`src/rtl/mux_share_arbiter.sv`:
```
// -----------------------------------------------------------------------------
// mux_share_arbiter
//
// Two-requester round-robin arbiter that owns the select line of a shared 2:1
// datapath mux. Requester A is routed through mux input a (sel=0) and requester
// B through mux input b (sel=1). Grants are registered and mutually exclusive,
// and sel always routes the current owner.
//
// Optional feature (compile-time macro MUX_ARB_TIMEOUT_EN):
//   When defined, an owner that has held the port for MAX_HOLD consecutive
//   cycles while the other requester is waiting is forcibly switched over.
//   The cycle in which the new owner first holds the grant carries a one-cycle
//   revoke pulse. When undefined, ownership is unbounded and revoke is tied 0.
//
// Parameters
//   FIRST_PRIO  requester favoured on the first contention after reset (0=A, 1=B)
//   MAX_HOLD    max consecutive owned cycles before forced revoke (>=2)
//   CNT_W       hold counter width, 2**CNT_W > MAX_HOLD
//
// Ports
//   clk     in   rising-edge system clock
//   rst_n   in   asynchronous active-low reset
//   req_a   in   A requests the shared port (level, held until granted)
//   rel_a   in   A releases ownership (1-cycle pulse, honoured only while gnt_a)
//   req_b   in   B request
//   rel_b   in   B release
//   gnt_a   out  A owns the port (registered)
//   gnt_b   out  B owns the port (registered)
//   sel     out  mux select: 0 routes a, 1 routes b (registered)
//   busy    out  gnt_a | gnt_b
//   revoke  out  1-cycle pulse when ownership was removed by timeout
// -----------------------------------------------------------------------------
module mux_share_arbiter #(
   parameter logic FIRST_PRIO = 1'b0,
   parameter int   MAX_HOLD   = 16,
   parameter int   CNT_W      = 5
) (
   input  logic clk,
   input  logic rst_n,
   input  logic req_a,
   input  logic rel_a,
   input  logic req_b,
   input  logic rel_b,
   output logic gnt_a,
   output logic gnt_b,
   output logic sel,
   output logic busy,
   output logic revoke
);

   typedef enum logic [1:0] {
      IDLE  = 2'd0,
      OWN_A = 2'd1,
      OWN_B = 2'd2
   } state_t;

   state_t state;
   state_t state_nxt;

   // last_owner encoding: 0 = A, 1 = B. Contention is awarded to the
   // requester that is not the last owner.
   logic last_owner;
   logic last_owner_nxt;

   // sel is held in its own register because it must keep its last value
   // while the arbiter is idle, which the state alone cannot express.
   logic sel_q;
   logic sel_nxt;

`ifdef MUX_ARB_TIMEOUT_EN
   localparam logic [CNT_W-1:0] HOLD_LAST = CNT_W'(MAX_HOLD - 1);

   logic [CNT_W-1:0] hold_cnt;
   logic             hold_expired;
   logic             force_xfer;
   logic             revoke_q;

   assign hold_expired = (hold_cnt == HOLD_LAST);

   // Hold counter: cleared whenever a new owner takes the port (including a
   // direct A<->B hand-over), counts each owned cycle, and saturates at
   // MAX_HOLD-1 so a late-arriving contender triggers the transfer at once.
   always_ff @(posedge clk or negedge rst_n) begin
      if (!rst_n) begin
         hold_cnt <= '0;
      end else if ((state_nxt != IDLE) && (state_nxt != state)) begin
         hold_cnt <= '0;
      end else if ((state != IDLE) && !hold_expired) begin
         hold_cnt <= hold_cnt + 1'b1;
      end
   end
`endif

   // ---------------------------------------------------------------------------
   // State register
   // ---------------------------------------------------------------------------
   always_ff @(posedge clk or negedge rst_n) begin
      if (!rst_n) begin
         state      <= IDLE;
         last_owner <= ~FIRST_PRIO;
         sel_q      <= 1'b0;
`ifdef MUX_ARB_TIMEOUT_EN
         revoke_q   <= 1'b0;
`endif
      end else begin
         state      <= state_nxt;
         last_owner <= last_owner_nxt;
         sel_q      <= sel_nxt;
`ifdef MUX_ARB_TIMEOUT_EN
         revoke_q   <= force_xfer;
`endif
      end
   end

   // ---------------------------------------------------------------------------
   // Next-state logic
   // ---------------------------------------------------------------------------
   always_comb begin
      state_nxt      = state;
      last_owner_nxt = last_owner;
`ifdef MUX_ARB_TIMEOUT_EN
      force_xfer     = 1'b0;
`endif

      case (state)
         IDLE: begin
            if (req_a && !req_b) begin
               state_nxt = OWN_A;
            end else if (req_b && !req_a) begin
               state_nxt = OWN_B;
            end else if (req_a && req_b) begin
               state_nxt = last_owner ? OWN_A : OWN_B;
            end
         end

         OWN_A: begin
            // A dropped request counts as a release; release beats a
            // simultaneous re-request, so a waiting B always goes next.
            if (rel_a || !req_a) begin
               state_nxt      = req_b ? OWN_B : IDLE;
               last_owner_nxt = 1'b0;
`ifdef MUX_ARB_TIMEOUT_EN
            end else if (hold_expired && req_b) begin
               state_nxt      = OWN_B;
               last_owner_nxt = 1'b0;
               force_xfer     = 1'b1;
`endif
            end
         end

         OWN_B: begin
            if (rel_b || !req_b) begin
               state_nxt      = req_a ? OWN_A : IDLE;
               last_owner_nxt = 1'b1;
`ifdef MUX_ARB_TIMEOUT_EN
            end else if (hold_expired && req_a) begin
               state_nxt      = OWN_A;
               last_owner_nxt = 1'b1;
               force_xfer     = 1'b1;
`endif
            end
         end

         default: begin
            state_nxt = IDLE;
         end
      endcase

      // sel moves on the same edge as the grant it serves, holds in IDLE.
      sel_nxt = sel_q;
      if (state_nxt == OWN_A) begin
         sel_nxt = 1'b0;
      end else if (state_nxt == OWN_B) begin
         sel_nxt = 1'b1;
      end
   end

   // ---------------------------------------------------------------------------
   // Output decode (from registered state only)
   // ---------------------------------------------------------------------------
   always_comb begin
      gnt_a  = (state == OWN_A);
      gnt_b  = (state == OWN_B);
      busy   = gnt_a | gnt_b;
      sel    = sel_q;
`ifdef MUX_ARB_TIMEOUT_EN
      revoke = revoke_q;
`else
      revoke = 1'b0;
`endif
   end

endmodule

```
`config.mk`:
```
export PLATFORM = ihp-sg13g2
export DESIGN_NAME = mux_share_arbiter
export DESIGN_NICKNAME = d
export VERILOG_FILES = /design/src/rtl/mux_share_arbiter.sv
export SDC_FILE = /design/constraint.sdc
export NUM_CORES = 1
export LEC_CHECK = 0
export BUFFER_PORTS_ARGS = -buffer_cell sg13g2_buf_2
export CAP_MARGIN = 20
export CORE_AREA = 24 24 87 90
export DETAILED_ROUTE_END_ITERATION = 12
export DIE_AREA = 0 0 111 114
export GPL_TIMING_DRIVEN = 0
export PLACE_DENSITY = 0.32
export SYNTH_ARGS = -nofsm -noshare
export SYNTH_HDL_FRONTEND = slang
export SYNTH_SLANG_ARGS = --single-unit
```
`constraint.sdc`:
```
create_clock -name clk -period 0.8 [get_ports clk]
set_input_delay 0.16 -clock clk [delete_from_list [all_inputs] [get_ports clk]]
set_output_delay 0.16 -clock clk [all_outputs]
set_load 0.02 [all_outputs]
```
==> results of run 1 <==
## critical path, stage by stage, from the launching register on
cell      delay (ns)
dfrbpq_2        0.20
buf_8           0.08
nor2b_2         0.03
or2_1           0.11
buf_8           0.08
## logic make-up (layout without fill, tap and decap cells)
| group | count (synthesis) | after routing | synth area share, % |
|---|---|---|---|
| other | 1 | 1 | 1.72 |
| buffers and inverters | 4 | 23 | 9.87 |
| AND/OR/NAND/NOR | 11 | 11 | 24.5 |
| flip-flops | 4 | 4 | 46.4 |
| AO/OA/AOI/OAI | 8 | 8 | 17.6 |
## metal layers
layer / vias to the layer above / routed length [um] / global-route usage, %
Metal5: - / 0 / 0
Metal4: 0 / 9 / 0
Metal3: 2 / 361 / 1.36
Metal2: 89 / 663 / 3.97
Metal1: 132 / - / -
## worst min-delay path by stage
stage / start / endpoint / slack, ns / cells after the start
floorplan: req_b / state[1]$_DFF_PN0_ / 0.25 / 2
global placement: sel$_DFFE_PN0P_ / sel$_DFFE_PN0P_ / 0.28 / 2
detailed placement: sel$_DFFE_PN0P_ / sel$_DFFE_PN0P_ / 0.29 / 2
CTS: req_b / state[1]$_DFF_PN0_ / 0.21 / 3
global route: rst_n / sel$_DFFE_PN0P_ / 0.21 / 1
finish: req_b / state[1]$_DFF_PN0_ / 0.21 / 3
## cells in the final DEF, fill, tap and decap left out, drive strengths merged
cell | Yosys | layout
a21oi | 3 | 3
a22oi | 1 | 1
and3 | 1 | 1
buf | 2 | 21
dfrbpq | 4 | 4
inv | 2 | 2
nand2b | 1 | 1
nand3 | 1 | 1
nor2b | 6 | 6
nor3 | 1 | 1
o21ai | 4 | 4
or2 | 1 | 1
tielo | 1 | 1
## per-stage QoR
stage                     hold WS, ns  utilization [%]  setup TNS [ns]  setup WS (ns)  std cells
after global placement          0.285             13.3               0        0.00464         37
after global routing            0.211             16.0         -0.0739        -0.0373         47
after detailed placement        0.288             13.5          -0.204         -0.113         38
after floorplan                 0.255                -               0         0.0170         28
final                           0.212             16.0               0        0.00241         47
after CTS                       0.211             16.0        -0.00586       -0.00586         47
## repair_timing
| item | 4_1_cts | 5_1_grt |
|---|---|---|
| setup buffers | 7 | 0 |
| resized for setup | 8 | 0 |
| pin swaps | 1 | 1 |
| endpoints found under the setup margin | 6 | 2 |
## final cells by class
cell class | instances | share of cell area (%)
multi-input combinational | 19 | 30.4
tie | 1 | 1.19
inverter | 2 | 1.79
sequential | 4 | 32.8
clock buffer | 3 | 4.48
buffer | 1 | 1.19
timing repair buffer | 17 | 28.1
## report_power, final
group          switching (mW)  internal (mW)  total [mW]
clock network          0.0492         0.0730       0.122
logic                   0.111          0.138       0.249
registers              0.0289          0.347       0.376
total                   0.189          0.558       0.748
## flip-flops by register name, summed over array words and instances (netlist names)
register,cells
sel,1
last_owner,1
state,2
==> flow_summary.toml, run 1 <==
[die]
placementRows = 16
die_h_um = 114
chipWidth_um = 111
placeableCoreArea_sq_um = 3800
ios = 11
initial_cell_density_of_the_core_pct = 11.1
tap_cells = 0
design.die.area_sq_um = 12700

[worst_setup_path]
worst-setup-path-type = "reg -> out"
reg2reg_setup_slack_ns = 0.02
setup.worst_path.end_class = "primary output"
r2r_end = "sel$_DFFE_PN0P_"
critical_path_peak_fanout = 5
startpoint_type = "flop"
worstPathRequired_ns = 0.64
crit_arrival_ns = 0.64
critical_path.startpoint = "state[0]$_DFF_PN0_"
reg2reg_from = "state[0]$_DFF_PN0_"
crit_path_end = "busy"
worst_r2r_path_depth = 5

[detailed_routing]
postRouteAntennaNets = 0
postRouteWirelength_mm = 1.03
drtIter0Drc = 7
vias_per_cell = 4.74
route.detailed.drc = 0
routed-via-count = 223
first_pass_iters = 3
avg_wl_per_cell_um = 22.0

[clocking]
number_of_buffers_inserted_by_hold_repair_at_cts = 0
ctsRootBufferMaster = "buf_2"
h_tree_level_count = 1
cts_made_buffers = 3
clock_tree.buffer_depth = 2
cts.sink_count = 4
cts_tree = "done"
worst_skew_pair.late_latency_ns = 0.14
clk_pin_slew_worst_paths_ns = 0.03

[synthesis]
yosys.area.top_type = "dfrbpq_1"
synth-main-ff-cell = "dfrbpq_1"
synth_seq_cells = 4
post_synth_num_cell_types = 14
synthesis.area_sq_um = 423
synth_top_area_share_pct = 46.4
synth.most_common_cell = "nor2b_1"
synthTopCellsByArea = "dfrbpq_1 (46%), nor2b_1 (13%), o21ai_1 (8.6%)"
synthTopCellsByCount = "nor2b_1 (6), dfrbpq_1 (4), o21ai_1 (4)"
syn-instance-count = 28
synth-seq-area-share_pct = 46.4
synthesis.yosys.warnings = 1
post_synth.cell_area_avg_sq_um = 15.1
syn-num-nets = 34

[global_routing]
grt_antenna_before_repair = 0
grt_pass1_wl_mm = 1.50
grt_pass1_vias = 225
grt_max_degree = 6
grt-ovfl-total = 0
grt.total_usage_pct = 1.24

[sta]
worst_slew_pin_slew_ns = 0.102
hold_violations = 0
min_period_ns = 0.798
fanout_violations = 0
fin_max_slew_vios = 0
setup_viol_count_final = 0
period_share_pct = 99.7
fmaxAchievable_mhz = 1250
grt_setup_unrepaired = "yes"
finalClockSkew_ns = 0.00123
timing.max_slew.rel_slack_pct = 95.9

[cells_and_area]
final-seq-area_sq_um = 200
post_route_cells_drive_above_1_share_pct = 36.2
stdcell_area_sq_um = 608
syn_to_final_growth_pct = 43.8
fillCellCount = 286
multiInputGateArea_sq_um = 185
final_nets = 55
antennaDiodeCount = 0

[power_and_ir_drop]
pwr_density_cell_nw_per_um2 = 1230
ir_drop_uv = 4160
leakage_nw = 201
fin_total_pwr_uw = 748

[run_status]
outcome = "finished, final reports clean"

[placement]
port_buffers = 9
postPlaceCellArea_sq_um = 512
hpwl_um = 791
gpl.final_weighted_congestion = 0.477

[flow_run]
max_cap_violations = 0

[min_path]
worst_hold_path_type = "in -> reg"
Power figures use the tool's default switching activity.
==> run 2, diff against run 1 <==
- PLACE_DENSITY: 0.32 -> not set
- clock period: 0.8 -> 0.9 ns (I/O delays scaled with it)
==> flow_summary.toml, run 2 (synthesis results as in run 1) <==
[global_routing]
grt_max_degree = 9
grt_pass1_wl_mm = 1.40
grt-ovfl-total = 0
grt_pass1_vias = 206
grt.total_usage_pct = 1.14
grt_antenna_before_repair = 0

[die]
ios = 11
die_h_um = 114
initial_cell_density_of_the_core_pct = 11.1
placementRows = 16
chipWidth_um = 111
design.die.area_sq_um = 12700
placeableCoreArea_sq_um = 3800
tap_cells = 0

[power_and_ir_drop]
p_sw_share_pct = 25.0
pwr_density_cell_nw_per_um2 = 1140
sequentialPowerShare_pct = 51.5
p_sw_uw = 162
combPwrFrac_pct = 31.7
power.internal_uw = 486
ir_drop_uv = 1320
power.clock.fraction_pct = 16.8
leakage_nw = 203

[clocking]
ctsRootBufferMaster = "buf_2"
clock_tree.buffer_depth = 2
worst_skew_pair.late_latency_ns = 0.14
cts_made_buffers = 3
cts.sink_count = 4
h_tree_level_count = 1
cts_tree = "done"
clk_pin_slew_worst_paths_ns = 0.03
number_of_buffers_inserted_by_hold_repair_at_cts = 0

[sta]
setup_viol_count_final = 0
fin_max_slew_vios = 0
hold_violations = 0
grt_setup_unrepaired = "yes"
timing.max_slew.rel_slack_pct = 95.8
finalSetupTns_ns = 0
period_share_pct = 93.9
fmaxAchievable_mhz = 1180
setup_ws_ns = 0.0552
min_period_ns = 0.845
fanout_violations = 0
finalClockSkew_ns = 0.00272
worst_slew_pin_slew_ns = 0.106

[placement]
place.detailed.instances = 38
postPlaceCellArea_sq_um = 512
port_buffers = 9
hpwl_um = 776
gpl.final_weighted_congestion = 0.476
post-place-ws_ns = -0.00505

[worst_setup_path]
r2r_end = "sel$_DFFE_PN0P_"
setup.worst_path.end_class = "primary output"
crit_arrival_ns = 0.66
reg2reg_setup_slack_ns = 0.06
critical_path.startpoint = "state[1]$_DFF_PN0_"
worst-setup-path-type = "reg -> out"
startpoint_type = "flop"
worst_r2r_path_depth = 6
critical_path_peak_fanout = 7
reg2reg_from = "state[0]$_DFF_PN0_"
worstPathRequired_ns = 0.72

[cells_and_area]
final_nets = 49
post_route_cells_drive_above_1_share_pct = 41.5
antennaDiodeCount = 0
largest_register = "state"
stdcell_area_sq_um = 570
largest_reg_flops = 2
syn_to_final_growth_pct = 34.8
layout_commonest_cell = "buf_2"
most-common-layout-cells = "buf_2 (11), nor2b_1 (4), o21ai_1 (4)"
layout.cells.non_filler = 41

[detailed_routing]
route.detailed.drc = 0
avg_wl_per_cell_um = 22.2
routed-via-count = 207
drtIter0Drc = 12
postRouteAntennaNets = 0
postRouteWirelength_um = 911
vias_per_cell = 5.05
first_pass_iters = 2

[min_path]
holdCritStartpoint = "req_b"
worst_hold_path_type = "in -> reg"
hold_path_depth = 3
hold_end = "state[1]$_DFF_PN0_"

[run_status]
outcome = "finished, final reports clean"

[flow_run]
max_cap_violations = 0
run 2: changes by cell type in the layout (fill, tap and decap cells not counted), sizes merged:
cell / previous run / this run
buf: 21 / 15
run 2: timing repair:
action,4_1_cts,5_1_grt
gates resized for setup,2,4
setup buffers,0,0
endpoints found under the setup margin,2,2
pin swaps,1,2
endpoints found under the hold margin,0,0
run 2: how the worst max path moves through the flow:
stage and endpoint:
2_1_floorplan busy, 4_1_cts busy, 3_3_place_gp sel$_DFFE_PN0P_, 5_1_grt sel$_DFFE_PN0P_, 6_report busy, 3_5_place_dp sel$_DFFE_PN0P_
run 2: worst max-delay path: stages (launching register included):
cell,delay (ns)
dfrbpq_2,0.23
nor2b_2,0.13
or2_1,0.10
buf_8,0.08
run 2: layout make-up:
class / count / area (sq um)
buffer: 2 / 30.8
clock buffer: 3 / 27.2
fill: 291 / 3230
inverter: 2 / 10.9
multi-input combinational: 19 / 185
sequential: 4 / 198
tie: 1 / 7.26
timing repair buffer: 10 / 111
run 2: metrics by stage:
step	power, mW	utilization [%]	hold WS [ns]
3_5_place_dp	0.511	13.5	0.289
3_3_place_gp	0.505	13.3	0.283
2_1_floorplan	0.445	-	0.275
4_1_cts	0.624	14.3	0.230
6_report	0.648	15.0	0.228
5_1_grt	0.689	15.0	0.222
run 2: power groups by stage:
stage	Combinational [mW]	Clock, mW	Sequential, mW
after floorplan	0.111	0	0.335
after global placement	0.173	0	0.332
after detailed placement	0.177	0	0.334
after CTS	0.179	0.112	0.333
after global routing	0.226	0.127	0.337
final	0.206	0.109	0.334
run 2: routing by layer:
layer | global-route usage [%] | wire length (um) | vias up
Metal2 | 4.01 | 663 | 86
Metal3 | 0.995 | 247 | 0
Metal4 | 0 | 0 | 0
Metal1 | - | - | 121
Metal5 | 0 | 0 | -
